## src/rtl/dds_sweep_pkg.sv

```systemverilog
// Shared types and defaults for the DDS frequency-sweep sequencer.
// The triangle sweep is enabled by defining DDS_SWEEP_TRI_EN.
package dds_sweep_pkg;

  localparam int FTW_W_DEF   = 32;
  localparam int DWELL_W_DEF = 16;

  typedef enum logic [1:0] {
    ST_IDLE  = 2'd0,
    ST_LOAD  = 2'd1,
    ST_DWELL = 2'd2,
    ST_STEP  = 2'd3
  } sweep_state_e;

  localparam logic DIR_UP   = 1'b0;
  localparam logic DIR_DOWN = 1'b1;

endpackage

```

## src/rtl/dds_dwell_timer.sv

```systemverilog
// Loadable dwell down-counter; expire is high in the last cycle of a dwell.
// A dwell of 0 behaves as 1.
module dds_dwell_timer
  import dds_sweep_pkg::*;
#(
  parameter int DWELL_W = DWELL_W_DEF
) (
  input  logic               clk,
  input  logic               reset,
  input  logic               load,
  input  logic               clear,
  input  logic [DWELL_W-1:0] dwell,
  output logic               expire
);

  localparam logic [DWELL_W-1:0] CNT_ZERO = {DWELL_W{1'b0}};
  localparam logic [DWELL_W-1:0] CNT_ONE  = {{(DWELL_W-1){1'b0}}, 1'b1};

  logic [DWELL_W-1:0] cnt_r;
  logic               active_r;

  assign expire = active_r && (cnt_r == CNT_ZERO);

  // Counter runs from max(dwell,1)-1 down to zero, then idles until reloaded
  always_ff @(posedge clk or posedge reset) begin
    if (reset) begin
      cnt_r    <= CNT_ZERO;
      active_r <= 1'b0;
    end else if (clear) begin
      active_r <= 1'b0;
    end else if (load) begin
      active_r <= 1'b1;
      cnt_r    <= (dwell == CNT_ZERO) ? CNT_ZERO : (dwell - CNT_ONE);
    end else if (expire) begin
      active_r <= 1'b0;
    end else if (active_r) begin
      cnt_r <= cnt_r - CNT_ONE;
    end
  end

endmodule

```

## src/rtl/dds_sweep_ctrl.sv

```systemverilog
// Frequency-sweep sequencer driving the DDS tuning word and phase clear.
// Define DDS_SWEEP_TRI_EN to build the up/down (triangle) sweep.
module dds_sweep_ctrl
  import dds_sweep_pkg::*;
#(
  parameter int FTW_W   = FTW_W_DEF,
  parameter int DWELL_W = DWELL_W_DEF
) (
  input  logic               clk,
  input  logic               reset,
  input  logic               cfg_valid,
  output logic               cfg_ready,
  input  logic [FTW_W-1:0]   cfg_start_ftw,
  input  logic [FTW_W-1:0]   cfg_stop_ftw,
  input  logic [FTW_W-1:0]   cfg_step,
  input  logic [DWELL_W-1:0] cfg_dwell,
  input  logic               cfg_cont,
  input  logic               cfg_tri,
  input  logic               start,
  input  logic               abort,
  output logic [FTW_W-1:0]   ftw_out,
  output logic               ftw_upd,
  output logic               phase_clr,
  output logic               busy,
  output logic               done
);

  localparam logic [FTW_W-1:0] FTW_ZERO = {FTW_W{1'b0}};
  localparam logic [FTW_W-1:0] FTW_ONE  = {{(FTW_W-1){1'b0}}, 1'b1};

  sweep_state_e       state_r, state_s;
  logic [FTW_W-1:0]   ftw_r, ftw_s;
  logic               upd_r, upd_s, clr_r, clr_s;
  logic               busy_r, busy_s, done_r, done_s, ready_r, ready_s;
  logic [FTW_W-1:0]   start_r, stop_r, step_r;
  logic [DWELL_W-1:0] dwell_r;
  logic               cont_r;
  logic               tmr_load_s, tmr_clear_s, tmr_expire_s;
  logic [FTW_W-1:0]   step_eff_s, up_next_s, nxt_s;
  logic [FTW_W:0]     up_sum_s;
  logic               fin_s;

  assign step_eff_s = (step_r == FTW_ZERO) ? FTW_ONE : step_r;
  assign up_sum_s   = {1'b0, ftw_r} + {1'b0, step_eff_s};
  assign up_next_s  = (up_sum_s[FTW_W] || (up_sum_s[FTW_W-1:0] >= stop_r)) ?
                      stop_r : up_sum_s[FTW_W-1:0];

`ifdef DDS_SWEEP_TRI_EN
  logic             tri_r;
  logic             dir_r, dir_s;
  logic [FTW_W:0]   dn_diff_s;
  logic [FTW_W-1:0] dn_next_s;

  // A borrow shows up as the extra top bit of the widened difference
  assign dn_diff_s = {1'b0, ftw_r} - {1'b0, step_eff_s};
  assign dn_next_s = (dn_diff_s[FTW_W] || (dn_diff_s[FTW_W-1:0] <= start_r)) ?
                     start_r : dn_diff_s[FTW_W-1:0];
`else
  logic unused_tri_s;
  assign unused_tri_s = cfg_tri;
`endif

  dds_dwell_timer #(.DWELL_W(DWELL_W)) u_timer (
    .clk    (clk),
    .reset  (reset),
    .load   (tmr_load_s),
    .clear  (tmr_clear_s),
    .dwell  (dwell_r),
    .expire (tmr_expire_s)
  );

  // Next-state and next-output decode; the step decision happens at dwell expiry
  always_comb begin
    state_s     = state_r;
    ftw_s       = ftw_r;
    upd_s       = 1'b0;
    clr_s       = 1'b0;
    busy_s      = busy_r;
    done_s      = 1'b0;
    tmr_load_s  = 1'b0;
    tmr_clear_s = 1'b0;
    fin_s       = 1'b0;
    nxt_s       = up_next_s;
`ifdef DDS_SWEEP_TRI_EN
    dir_s       = dir_r;
`endif
    if (abort) begin
      state_s     = ST_IDLE;
      busy_s      = 1'b0;
      tmr_clear_s = 1'b1;
    end else begin
      case (state_r)
        ST_IDLE: begin
          if (start) begin
            state_s    = ST_LOAD;
            ftw_s      = start_r;
            upd_s      = 1'b1;
            clr_s      = 1'b1;
            busy_s     = 1'b1;
            tmr_load_s = 1'b1;
`ifdef DDS_SWEEP_TRI_EN
            dir_s      = DIR_UP;
`endif
          end else begin
            busy_s = 1'b0;
          end
        end
        ST_LOAD, ST_DWELL, ST_STEP: begin
          if (tmr_expire_s) begin
`ifdef DDS_SWEEP_TRI_EN
            if (dir_r == DIR_UP) begin
              if (ftw_r >= stop_r) begin
                if (tri_r && (start_r < stop_r)) begin
                  dir_s = DIR_DOWN;
                  nxt_s = dn_next_s;
                end else begin
                  fin_s = 1'b1;
                end
              end else begin
                nxt_s = up_next_s;
              end
            end else begin
              if (ftw_r <= start_r) begin
                if (cont_r) begin
                  dir_s = DIR_UP;
                  nxt_s = up_next_s;
                end else begin
                  fin_s = 1'b1;
                end
              end else begin
                nxt_s = dn_next_s;
              end
            end
`else
            fin_s = (ftw_r >= stop_r);
`endif
            if (fin_s && cont_r) begin
              state_s    = ST_LOAD;
              ftw_s      = start_r;
              upd_s      = 1'b1;
              clr_s      = 1'b1;
              tmr_load_s = 1'b1;
`ifdef DDS_SWEEP_TRI_EN
              dir_s      = DIR_UP;
`endif
            end else if (fin_s) begin
              state_s = ST_IDLE;
              busy_s  = 1'b0;
              done_s  = 1'b1;
            end else begin
              state_s    = ST_STEP;
              ftw_s      = nxt_s;
              upd_s      = 1'b1;
              tmr_load_s = 1'b1;
            end
          end else begin
            state_s = ST_DWELL;
          end
        end
        default: begin
          state_s     = ST_IDLE;
          busy_s      = 1'b0;
          tmr_clear_s = 1'b1;
        end
      endcase
    end
    ready_s = (state_s == ST_IDLE);
  end

  // State and registered outputs
  always_ff @(posedge clk or posedge reset) begin
    if (reset) begin
      state_r <= ST_IDLE;
      ftw_r   <= FTW_ZERO;
      upd_r   <= 1'b0;
      clr_r   <= 1'b0;
      busy_r  <= 1'b0;
      done_r  <= 1'b0;
      ready_r <= 1'b1;
`ifdef DDS_SWEEP_TRI_EN
      dir_r   <= DIR_UP;
`endif
    end else begin
      state_r <= state_s;
      ftw_r   <= ftw_s;
      upd_r   <= upd_s;
      clr_r   <= clr_s;
      busy_r  <= busy_s;
      done_r  <= done_s;
      ready_r <= ready_s;
`ifdef DDS_SWEEP_TRI_EN
      dir_r   <= dir_s;
`endif
    end
  end

  // Shadow configuration, writable only while idle
  always_ff @(posedge clk or posedge reset) begin
    if (reset) begin
      start_r <= FTW_ZERO;
      stop_r  <= FTW_ZERO;
      step_r  <= FTW_ZERO;
      dwell_r <= {DWELL_W{1'b0}};
      cont_r  <= 1'b0;
`ifdef DDS_SWEEP_TRI_EN
      tri_r   <= 1'b0;
`endif
    end else if (cfg_valid && ready_r) begin
      start_r <= cfg_start_ftw;
      stop_r  <= cfg_stop_ftw;
      step_r  <= cfg_step;
      dwell_r <= cfg_dwell;
      cont_r  <= cfg_cont;
`ifdef DDS_SWEEP_TRI_EN
      tri_r   <= cfg_tri;
`endif
    end
  end

  assign ftw_out   = ftw_r;
  assign ftw_upd   = upd_r;
  assign phase_clr = clr_r;
  assign busy      = busy_r;
  assign done      = done_r;
  assign cfg_ready = ready_r;

endmodule

```

## config.mk

```make
export PLATFORM = ihp-sg13g2
export DESIGN_NAME = dds_sweep_ctrl
export DESIGN_NICKNAME = d
export VERILOG_FILES = /design/src/rtl/dds_sweep_pkg.sv /design/src/rtl/dds_dwell_timer.sv /design/src/rtl/dds_sweep_ctrl.sv
export SDC_FILE = /design/constraint.sdc
export NUM_CORES = 1
export LEC_CHECK = 0
export BUFFER_PORTS_ARGS = -buffer_cell sg13g2_buf_2
export CAP_MARGIN = 20
export CORE_MARGIN = 25
export CORE_UTILIZATION = 54
export DETAILED_ROUTE_END_ITERATION = 10
export PLACE_DENSITY = 0.79
export RECOVER_POWER = 25
export SYNTH_ARGS = -nofsm -noshare
export SYNTH_HDL_FRONTEND = slang
export SYNTH_SLANG_ARGS = --single-unit
```

## constraint.sdc

```tcl
create_clock -name clk -period 3.7 [get_ports clk]
set_clock_uncertainty 0.15 [all_clocks]
set_input_delay 0.74 -clock clk [delete_from_list [all_inputs] [get_ports clk]]
set_output_delay 0.74 -clock clk [all_outputs]
set_load 0.005 [all_outputs]
```

---- Word-level counts from Yosys, hierarchy flattened ----
Index checks and enable logic that the tools add are counted.
Widths: inputs -> output; s select.
operators by class
  add/sub/neg operators ................... 3
  magnitude comparators ................... 2
  eq/ne operators ......................... 10
  mux-type cells .......................... 41
  bitwise operators ....................... 2
  reduce and logical (&&, ||, !) cells .... 15
operators by type and width
  cell                   count
  $mux 32                6
  $ge 32x32->1           2
  $mux 16                4
  $pmux 32 s2            1
  $add 32x32->33         1
  $logic_not 16->1       2
  $logic_not 32->1       1
  $sub 16x1->16 const B  2
  $mux 1                 21
  $ne 3x3->1 const B     4
  $mux 2                 5
  $ne 2x2->1 const B     3
  $pmux 1 s2             3
  $reduce_and 3->1       2
  $eq 2x2->1 const B     2
  $logic_not 2->1        2
  $pmux 2 s2             1
  $reduce_and 4->1       1
  $logic_and 1x1->1      3
  $reduce_bool 3->1      1
  $reduce_or 3->1        1
  $eq 2x1->1 const B     1
  $not 1->1              2
  $reduce_bool 2->1      1
  $logic_or 1x1->1       1
word-level totals
  register bits after elaboration ......... 169
  bits of input ports ..................... 119
  logic and storage cells ................. 87

---- Logic depth before layout (Yosys ltp) ----
Gate-level depths: netlist (run 1).
  word-level depth ........................ 10
  depth in mapped cells ................... 21

---- Cells and area by module ----
Synthesis (run 1) repeated with hierarchy kept, for this count alone.
unflattened totals
  cells, all modules ...................... 1490
  area total of the unflattened synthesis .. 21793.0 um^2
by module, submodules not included
  module           times used  cells each  area each (um^2)  sequential area each (um^2)
  dds_sweep_ctrl   1           1304        19209.6           7397.3
  dds_dwell_timer  1           186         2583.4            832.8

---- Least setup slack after synthesis (run 1) ----
OpenSTA, ideal clock, no wires.
  path kind ............................... register to register
  start point ............................. register step_r[17]
  end point ............................... register ftw_r[30] (netlist: ftw_out[30])
  library setup time ...................... 138 ps
  arrival time ............................ 2831 ps
  setup slack ............................. 581 ps
  cell stages (with the launch flop) ...... 22
  path buffers ............................ 5
  period minus slack after synthesis ...... 3119 ps
  cell sequence ........................... dfrbpq_1 > buf_16 > nor4_2 > nand4_1 > nor3_2 > nor4_2 > o21ai_1 > nand4_1 > buf_4 > nand4_1 > nand4_1 > a221oi_1 > buf_4 > xnor2_1 > xnor2_1 > a21o_2 > nor3_1 > a221oi_1 > buf_8 > buf_16 > mux2_1 > a221oi_1
on the way
  longest elaborated chain between the ends .. 10
ends and longest elaborated chain
  element                   RTL line               source
  start: declaration        dds_sweep_ctrl.sv:35   logic [FTW_W-1:0] start_r, stop_r, step_r;
  start signal: assignment  dds_sweep_ctrl.sv:211  step_r <= cfg_step;
  $logic_not 32->1          dds_sweep_ctrl.sv:43   assign step_eff_s = (step_r == FTW_ZERO) ? FTW_ONE : step_r;
  $mux 32 (*)               dds_sweep_ctrl.sv:43
  $add 32x32->33 (*)        dds_sweep_ctrl.sv:44   assign up_sum_s = {1'b0, ftw_r} + {1'b0, step_eff_s};
  $ge 32x32->1              dds_sweep_ctrl.sv:45   assign up_next_s = (up_sum_s[FTW_W] || (up_sum_s[FTW_W-1:0] >= stop_r)) ?
  $logic_or 1x1->1          dds_sweep_ctrl.sv:45
  $mux 32 (*)               dds_sweep_ctrl.sv:45
  $mux 32 (*)               dds_sweep_ctrl.sv:146  end else if (fin_s) begin
  $mux 32 (*)               dds_sweep_ctrl.sv:137  if (fin_s && cont_r) begin
  $mux 32 (*)               dds_sweep_ctrl.sv:109  if (tmr_expire_s) begin
  $pmux 32 s2 (*)           dds_sweep_ctrl.sv:92   case (state_r)
  end signal: assignment    dds_sweep_ctrl.sv:185  ftw_r <= ftw_s;
  end: declaration          dds_sweep_ctrl.sv:32   logic [FTW_W-1:0] ftw_r, ftw_s;
Mark *: on every way between the ends. The rest lies on a longest branch, timed or not. The select of a mux whose other input is x is not followed.
A chain may end at the register's enable or synchronous reset.

---- Worst setup path after layout (run 1) ----
  start point ............................. register step_r[8]
  end point ............................... register ftw_r[11] (netlist: ftw_out[11])
The elaborated chain is that of the path after synthesis.

==> results of run 1 <==
-- area by class of cell --
cell class,instances,share of cell area
inverter,64,0.0144
multi-input combinational,1011,0.462
clock inverter,8,0.00180
timing repair buffer,337,0.119
sequential,168,0.340
clock buffer,49,0.0622
-- logic make-up (layout without fill, tap and decap cells) --
kind of cell / Yosys count / after routing / synth area share
compound gates: 321 / 321 / 0.156
xor+xnor: 96 / 96 / 0.0665
buf+inv: 180 / 458 / 0.0798
flops: 168 / 168 / 0.393
mux: 110 / 110 / 0.0952
simple gates: 484 / 484 / 0.210
-- flip-flops by register name, summed over array words and instances, names as in the netlist --
signal / cells
ftw_out: 32
start_r: 32
step_r: 32
stop_r: 32
dwell_r: 16
u_timer.cnt_r: 16
state_r: 2
busy: 1
cfg_ready: 1
cont_r: 1
done: 1
phase_clr: 1
u_timer.active_r: 1
-- layout by cell type, fill, tap and decap left out, types with 25 or more instances in the layout --
| cell | n |
|---|---|
| buf_1 | 156 |
| nor2_1 | 99 |
| o21ai_1 | 152 |
| or2_1 | 32 |
| inv_1 | 72 |
| nand2_1 | 103 |
| nand2b_1 | 25 |
| mux2_1 | 110 |
| a21oi_1 | 68 |
| a221oi_1 | 33 |
| nand3_1 | 33 |
| xor2_1 | 37 |
| a22oi_1 | 34 |
| xnor2_1 | 59 |
| buf_8 | 36 |
| buf_2 | 172 |
| a21o_1 | 27 |
| and2_1 | 28 |
| dfrbpq_1 | 165 |
| nor3_1 | 39 |
-- worst register-to-register path, delay by kind of cell (launching register included) --
kind / cells / stage delay (ns)
AND/OR/NAND/NOR: 7 / 1.04
XOR/XNOR: 1 / 0.13
multiplexers: 1 / 0.17
flip-flops: 1 / 0.22
AO/OA/AOI/OAI: 7 / 0.87
buffers and inverters: 7 / 0.80
-- metal layers --
layer / part of all wire / up-vias / GRT usage
Metal4: 0.060 / 10 / 0.00303
Metal2: 0.51 / 5068 / 0.253
Metal3: 0.43 / 499 / 0.157
Metal5: 0.00091 / - / 0
Metal1: - / 5430 / -
-- final timing paths --
path	from	to	slack [ns]	depth (start not counted)
max in group asynchronous	reset	cont_r	1.82	6
hold / removal	start_r[31]	start_r[31]	0.16	2
min in group asynchronous	reset	start_r[2]	0.61	2
hold reg to reg	start_r[31]	start_r[31]	0.16	2
setup / recovery	step_r[8]	ftw_out[11]	0.17	23
setup reg to reg	step_r[8]	ftw_out[11]	0.17	23
-- report_power, final --
group	switching [mW]	internal [mW]
clock	0.611	1.29
combinational	2.46	2.06
sequential	0.422	3.20
total	3.49	6.54
-- repair_timing --
action                                  CTS  global route
pin swaps                                 5            50
endpoints found under the setup margin    1            31
hold buffers                              0             0
gates resized for setup                   2            27
setup buffers                             3            27
==> metrics.txt, run 1 <==
# setup viols final 0; syn_nets 1478; Netlist Area Pre-Place 21000 um2; Sum Neg Setup Slack 0 ns; global placement routability congestion 0.534; Netlist cell types 35; Layout Cells excl Fill 1637; Die Y 247 um; Warnings, synthesis 1; CP Capture Type register; Max IR drop VDD 9.85 mV; Max-slew headroom 0.805; Period minus WS final 3.53 ns; H-tree depth 5; die area 61000 um2; synthesized area per cell 15.4 um2; setup ws final 0.169 ns; FP Rows 51; Max Fclk 283 MHz; Fill cells 1906; Die Width 247 um; Post-synth top cells 168 x dfrbpq_1, 152 x o21ai_1, 110 x mux2_1; Worst Path Max Fanout 8; Area after DPL 22300 um2; buffers and inverters on the worst path 7; Overflow after GRT 0; failing checks max-fanout violations; Setup Crit Path Kind register to register; Synth-to-Final Area Change 15.4%; Metal2 Wirelength 24.6 mm; Slowest cell on crit path nand4_1; crit-path cells nor4_2, nand4_1, buf_2, buf_1, o21ai_1, buf_2, a221oi_1, xnor2_1, buf_1, nand2_1, o21ai_1, a221oi_1, nor4_2, or3_1, a21oi_2, buf_8, nor4_2, nor3_2, a221oi_1, buf_4, buf_16, mux2_1, o21ai_1; Top FF cell, synth dfrbpq_1; worst slack, placed -0.00109 ns; Slew Limit Fails 0; area occupied by multi-input gates 11200 um2; HP Class register to register; Yosys reg bits 168; LEAKAGE 1020 nW; max-fanout violation count 1; Inserted Diodes 0; Synth top area share 0.393; CTS sink cnt 168; post-synthesis sequential area ratio 0.393; Top delay family on crit path simple AND/OR/NAND/NOR gates; post-synth top area cell dfrbpq_1; CP arrival 3.60 ns; placed cells 1552; clk buf depth 3; hold slack 0.156 ns; DR DRC count 0; initial core utilization 0.554; maxcap violations 0; share of layout cells above drive strength 1 0.162; Worst-path clk slew 0.03 ns; Tcrit/Tclk final 0.954; Seq. cell area 8240 um2; Cell Pwr Density 415 nW/um2; initial antenna violation count 0; most common cell in the netlist dfrbpq_1; number of global-route vias before repair 10565; Fin. Hold Viols 0; first-pass GRT wire length 72.3 mm; vias per cell 6.72; Clock Tree Root buf_8; Worst-Skew Late Latency 0.39 ns; # IOs 156; peak per-stage delay on the critical path 0.24 ns; final core utilization 0.639; CP required 3.77 ns; Synth Instances 1359; RSZ-0062 raised after global routing yes; Nets 1750; remaining antenna violation count 0; Pre-antenna DRT Iters 5; worst slew pin tran 0.490 ns; Total GRT Usage 0.101; Core Area 37800 um2; WL Metal3 20.8 mm; Post-Route WL 48.3 mm; largest net degree at the start of global routing 17; outcome finished with violations; detailed placement HPWL 38.4 mm; Num CTS Buffers 49; routed vias 11007; total chip power 10.0 mW; Well Taps 0; Port Buffers 154; Startpoint Class register; CTS tree built; number of DRC markers in iteration 0 667; final instance area 24200 um2; synth top area cells dfrbpq_1 39%, mux2_1 9.5%, o21ai_1 6.6%, xnor2_1 4.1%, nand2_1 3.6%; wire per inst 29.5 um; Metal4 wire len 2.89 mm
Power figures use the tool's default switching activity.
==> inputs of run 2 (changes only) <==
ABC_AREA = 1   (was not set)
CORE_UTILIZATION = 53   (was 54)
PLACE_DENSITY = 0.78   (was 0.79)
==> run 2 against run 1 <==
Effect of this change: the flow still finishes with violations (max-fanout violations); routed wire length decreased by 13%; critical endpoint is now ftw_out[28]; cell count increased by 4.6%; synthesized cell count increased by 3.8%; highest routed layer unchanged.
==> metrics.txt, run 2 <==
Overflow after GRT 0; synth top area cells dfrbpq_1 42%, nor2_1 8.8%, a21oi_1 7.9%, nand2_1 6.5%, nand3_1 4.6%; switching share of total power 0.304; LEAKAGE 963 nW; Total GRT Usage 0.0937; # IOs 156; Setup Crit Path Kind register to register; RR Endpoint ftw_out[28]; FP Rows 50; die area 58600 um2; Startpoint Class register; Top FF cell, synth dfrbpq_1; post-synthesis xor/xnor area fraction 0.0230; CP endpoint ftw_out[28]; H-tree depth 5; Worst-path clk slew 0.03 ns; routed vias 10031; DR top layer Metal5; RR Startpoint step_r[23]; Critical Path Most Common Cell nand2_2; clock group share of total power 0.253; DR DRC count 0; R2R depth 44; CP required 3.80 ns; failing checks max-fanout violations; Slowest cell on crit path dfrbpq_2; initial antenna violation count 0; Post-Route WL 42.2 mm; CP Capture Type register; Internal 5.24 mW; Netlist Area Pre-Place 19600 um2; Period minus WS final 3.50 ns; R2R Setup Slk 0.20 ns; simple-gate share of the synthesized area 0.289; Synth top area share 0.421; Inserted Diodes 0; Post-synth top cells 238 x nor2_1, 175 x nand2_1, 170 x a21oi_1; CTS sink cnt 168; Worst-Skew Late Latency 0.37 ns; mux contribution to synthesized area 0.0507; outcome finished with violations; maxcap violations 0; Metal2 Wirelength 22.0 mm; Synth Instances 1410; NetSw 2.29 mW; final instance area 23100 um2; number of DRC markers in iteration 0 525; Max IR drop VDD 6.39 mV; syn_nets 1529; Max-slew headroom 0.818; Metal4 wire len 1.57 mm; Cell Pwr Density 325 nW/um2; Worst Setup SP step_r[23]; Warnings, synthesis 1; Worst Path Max Fanout 7; Die Width 242 um; Core Area 36200 um2; worst slack, placed -0.00273 ns; number of global-route vias before repair 9952; post-synthesis sequential area ratio 0.421; Layout Cells excl Fill 1713; vias per cell 5.86; largest family of logic cells by synthesized area simple AND/OR/NAND/NOR gates; Pre-antenna DRT Iters 5; first-pass GRT wire length 64.9 mm; Num CTS Buffers 49; post-synth top area cell dfrbpq_1; placed cells 1617; CTS Hold Bufs 0; share of layout cells above drive strength 1 0.252; setup ws final 0.195 ns; # setup viols final 0; Fin. Hold Viols 0; Sum Neg Setup Slack 0 ns; largest net degree at the start of global routing 17; worst slew pin tran 0.457 ns; wire per inst 24.6 um; remaining antenna violation count 0; peak per-stage delay on the critical path 0.21 ns; Comb pwr share 0.329; Die Y 242 um; Max Fclk 285 MHz; Well Taps 0; initial core utilization 0.541; WL Metal3 18.6 mm; Netlist cell types 36; Nets 1826; CTS tree built; Clock Tree Root buf_8; Port Buffers 154; Yosys reg bits 168; Flop pwr share 0.418; Tcrit/Tclk final 0.947; compound-cell area share of the yosys netlist 0.121; commonest non-fill, non-tap cells in the layout 238 x nor2_1, 169 x a21oi_1, 158 x buf_2; HP Class register to register; max-fanout violation count 1; RSZ-0062 raised after global routing yes; Synth-to-Final Area Change 18.2%; commonest non-fill, non-tap cell in the layout nor2_1; Slew Limit Fails 0; Area after DPL 21100 um2; final core utilization 0.639; clk buf depth 3; CP arrival 3.60 ns; detailed placement HPWL 33.6 mm; synthesized area per cell 13.9 um2; global placement routability congestion 0.531; most common cell in the netlist nor2_1
[run 2: changes by cell type in the layout (fill, tap and decap cells not counted), moves of 29 or more]
cell,change
nor2_1,+139
inv_1,+80
buf_1,-33
nand3_1,+67
or2_1,-29
xor2_1,-31
nand2_1,+54
xnor2_1,-34
o21ai_1,-123
a21oi_1,+101
nand2_2,+99
mux2_1,-63
[run 2: layout make-up]
| class | count | area, um2 |
|---|---|---|
| inverters | 186 | 1170 |
| clock buffers | 49 | 1500 |
| flip-flops and latches | 168 | 8270 |
| repair buffers | 296 | 2610 |
| multi-input cells | 1006 | 9540 |
| clock inverters | 8 | 43.5 |
| fillers | 1900 | 13100 |
[run 2: worst min-delay path by stage]
| stage | startpoint | end | slack, ns | cells past startpoint |
|---|---|---|---|---|
| floorplan | dwell_r[2] | dwell_r[2] | 0.13 | 2 |
| global placement | u_timer.cnt_r[15] | u_timer.cnt_r[15] | 0.14 | 2 |
| detailed placement | busy | busy | 0.15 | 2 |
| CTS | busy | busy | 0.16 | 2 |
| global route | step_r[2] | step_r[2] | 0.16 | 2 |
| finish | step_r[2] | step_r[2] | 0.15 | 2 |
[run 2: worst max-delay path: cells and delay by family (launching register included)]
| kind | cells | cell delay (ns) |
|---|---|---|
| XOR/XNOR | 1 | 0.14 |
| AND/OR/NAND/NOR | 37 | 2.44 |
| buffers and inverters | 5 | 0.39 |
| AO/OA/AOI/OAI | 1 | 0.09 |
| flip-flops | 1 | 0.21 |
[run 2: timing repair]
action | CTS | global route
cloned | 0 | 0
endpoints found under the setup margin | 1 | 32
pin swaps | 1 | 29
setup buffers | 1 | 38
resized for setup | 1 | 60
[run 2: logic make-up (layout without fill, tap and decap cells)]
| kind of cell | Yosys count | in the layout |
|---|---|---|
| compound gates | 242 | 242 |
| xor+xnor | 31 | 31 |
| buf+inv | 236 | 539 |
| flops | 168 | 168 |
| mux | 54 | 54 |
| simple gates | 679 | 679 |
[run 2: per-layer routing]
| layer | up-vias | global-route usage |
|---|---|---|
| Metal4 | 10 | 0.00156 |
| Metal3 | 259 | 0.151 |
| Metal1 | 5287 | - |
| Metal5 | - | 0 |
| Metal2 | 4475 | 0.231 |
[run 2: power by group through the flow]
stage                     Sequential [mW]  Clock [mW]  Combinational [mW]
final                                3.14        1.91                2.48
after global routing                 3.18        2.00                2.75
after CTS                            3.14        1.92                2.26
after detailed placement             3.15           0                2.24
after global placement               3.14           0                2.18
after floorplan                      3.08           0                1.73
[run 2: per-stage QoR]
stage / total power, mW / hold slack, ns
after detailed placement: 5.39 / 0.145
after floorplan: 4.82 / 0.131
after global placement: 5.32 / 0.143
after CTS: 7.32 / 0.157
final: 7.53 / 0.146
after global routing: 7.93 / 0.156
==> inputs of run 3 (changes only) <==
clock period = 2.9 ns   (was 3.7 ns; I/O delays follow)
==> run 3 against run 2 <==
Effect of this change: the flow finishes with violations (max-fanout violations, negative setup slack); flip-flop and latch count unchanged; routed wire length up 7.6%; critical endpoint is now ftw_out[19]; largest power group unchanged; via count up 8.5%; cell count up 8.3%; largest cell class unchanged; first-iteration DRC count up 15%; highest routed layer is now Metal4.
==> metrics.txt, run 3 (synthesis results as in run 2) <==
Worst-Skew Late Latency 0.37 ns; clk buf depth 3; Inserted Diodes 0; Startpoint Class register; failing checks max-fanout violations, negative setup slack; first-pass GRT wire length 68.0 mm; RSZ-0062 raised after global routing yes; # IOs 156; peak per-stage delay on the critical path 0.19 ns; Area after DPL 22400 um2; # setup viols final 37; hold slack 0.151 ns; Port Buffers 154; CTS tree built; Core Area 36200 um2; Slew Limit Fails 0; Pre-antenna DRT Iters 5; HP Class register to register; Setup Crit Path Kind register to register; Worst Path Max Fanout 8; Max Fclk 294 MHz; wire per inst 24.5 um; total chip power 10.2 mW; Post-Route WL 45.4 mm; Max-slew headroom 0.800; Synth-to-Final Area Change 27.4%; Fin. Hold Viols 0; CP arrival 3.49 ns; FP Rows 50; H-tree depth 5; initial antenna violation count 0; outcome finished with violations; buffers and inverters on the worst path 4; global placement routability congestion 0.534; CTS sink cnt 168; Well Taps 0; number of DRC markers in iteration 0 604; commonest non-fill, non-tap cells in the layout 226 x buf_1, 223 x nor2_1, 177 x buf_2; number of global-route vias before repair 10542; DR DRC count 0; Total GRT Usage 0.0986; final instance area 24900 um2; CP required 2.99 ns; max-fanout violation count 1; routed vias 10879; worst slew pin tran 0.502 ns; final core utilization 0.689; Sum Neg Setup Slack -14.02 ns; Overflow after GRT 0; die area 58600 um2; share of layout cells above drive strength 1 0.273; Clock Tree Root buf_8; CP Capture Type register; vias per cell 5.86; Top delay family on crit path simple AND/OR/NAND/NOR gates; Die Width 242 um; Max IR drop VDD 8.94 mV; largest net degree at the start of global routing 17; Period minus WS final 3.40 ns; commonest non-fill, non-tap cell in the layout buf_1; Tcrit/Tclk final 1.17; CTS Hold Bufs 0; LEAKAGE 892 nW; setup ws final -0.500 ns; Critical Path Most Common Cell nand2_2; Cell Pwr Density 408 nW/um2; Slowest cell on crit path dfrbpq_2; initial core utilization 0.541; remaining antenna violation count 0; Worst-path clk slew 0.03 ns; maxcap violations 0; Fill cells 1753; Die Y 242 um; detailed placement HPWL 34.7 mm; Nets 1969; Num CTS Buffers 49
## run 3: layout make-up
class | instances | area (um2) | area share
clock buffer | 49 | 1500 | 0.0603
multi-input combinational | 1006 | 9710 | 0.390
sequential | 168 | 8260 | 0.331
timing repair buffer | 439 | 4220 | 0.169
inverter | 186 | 1190 | 0.0478
clock inverter | 8 | 43.5 | 0.00175
## run 3: routing by layer
| layer | up-vias | track usage | routed length [um] |
|---|---|---|---|
| Metal5 | - | 0 | 0 |
| Metal2 | 4963 | 0.247 | 24100 |
| Metal1 | 5578 | - | - |
| Metal3 | 338 | 0.155 | 19500 |
| Metal4 | 0 | 0.00201 | 1860 |
## run 3: worst paths after layout
kind	startpoint	end	slack, ns	cells after the start
worst max register to register	step_r[24]	ftw_out[19]	-0.50	41
worst min-delay path	busy	busy	0.15	2
worst min register to register	busy	busy	0.15	2
worst max-delay path	step_r[24]	ftw_out[19]	-0.50	41
max in group asynchronous	reset	ftw_out[24]	1.42	5
min in group asynchronous	reset	stop_r[2]	0.44	2
## run 3: worst min-delay path: stages (launching register included)
cell and delay [ns]:
dfrbpq_1 0.17, inv_1 0.04, o21ai_1 0.05
## run 3: per-stage QoR
| step | setup WS, ns | std cells |
|---|---|---|
| 2_1_floorplan | -0.0659 | 1410 |
| 3_3_place_gp | -0.371 | 1759 |
| 3_5_place_dp | -0.431 | 1759 |
| 4_1_cts | -0.444 | 1847 |
| 5_1_grt | -0.757 | 1856 |
| 6_report | -0.500 | 1856 |
## run 3: repair_timing
item | CTS | global route
setup endpoints to repair | 40 | 52
resized for setup | 26 | 97
pin swaps | 27 | 49
setup buffers | 31 | 16
## run 3: where the power goes
group | switching [mW] | internal [mW] | total [mW]
Combinational | 2.01 | 1.73 | 3.74
Sequential | 0.293 | 3.70 | 3.99
Clock | 0.796 | 1.64 | 2.44
Total | 3.09 | 7.07 | 10.2
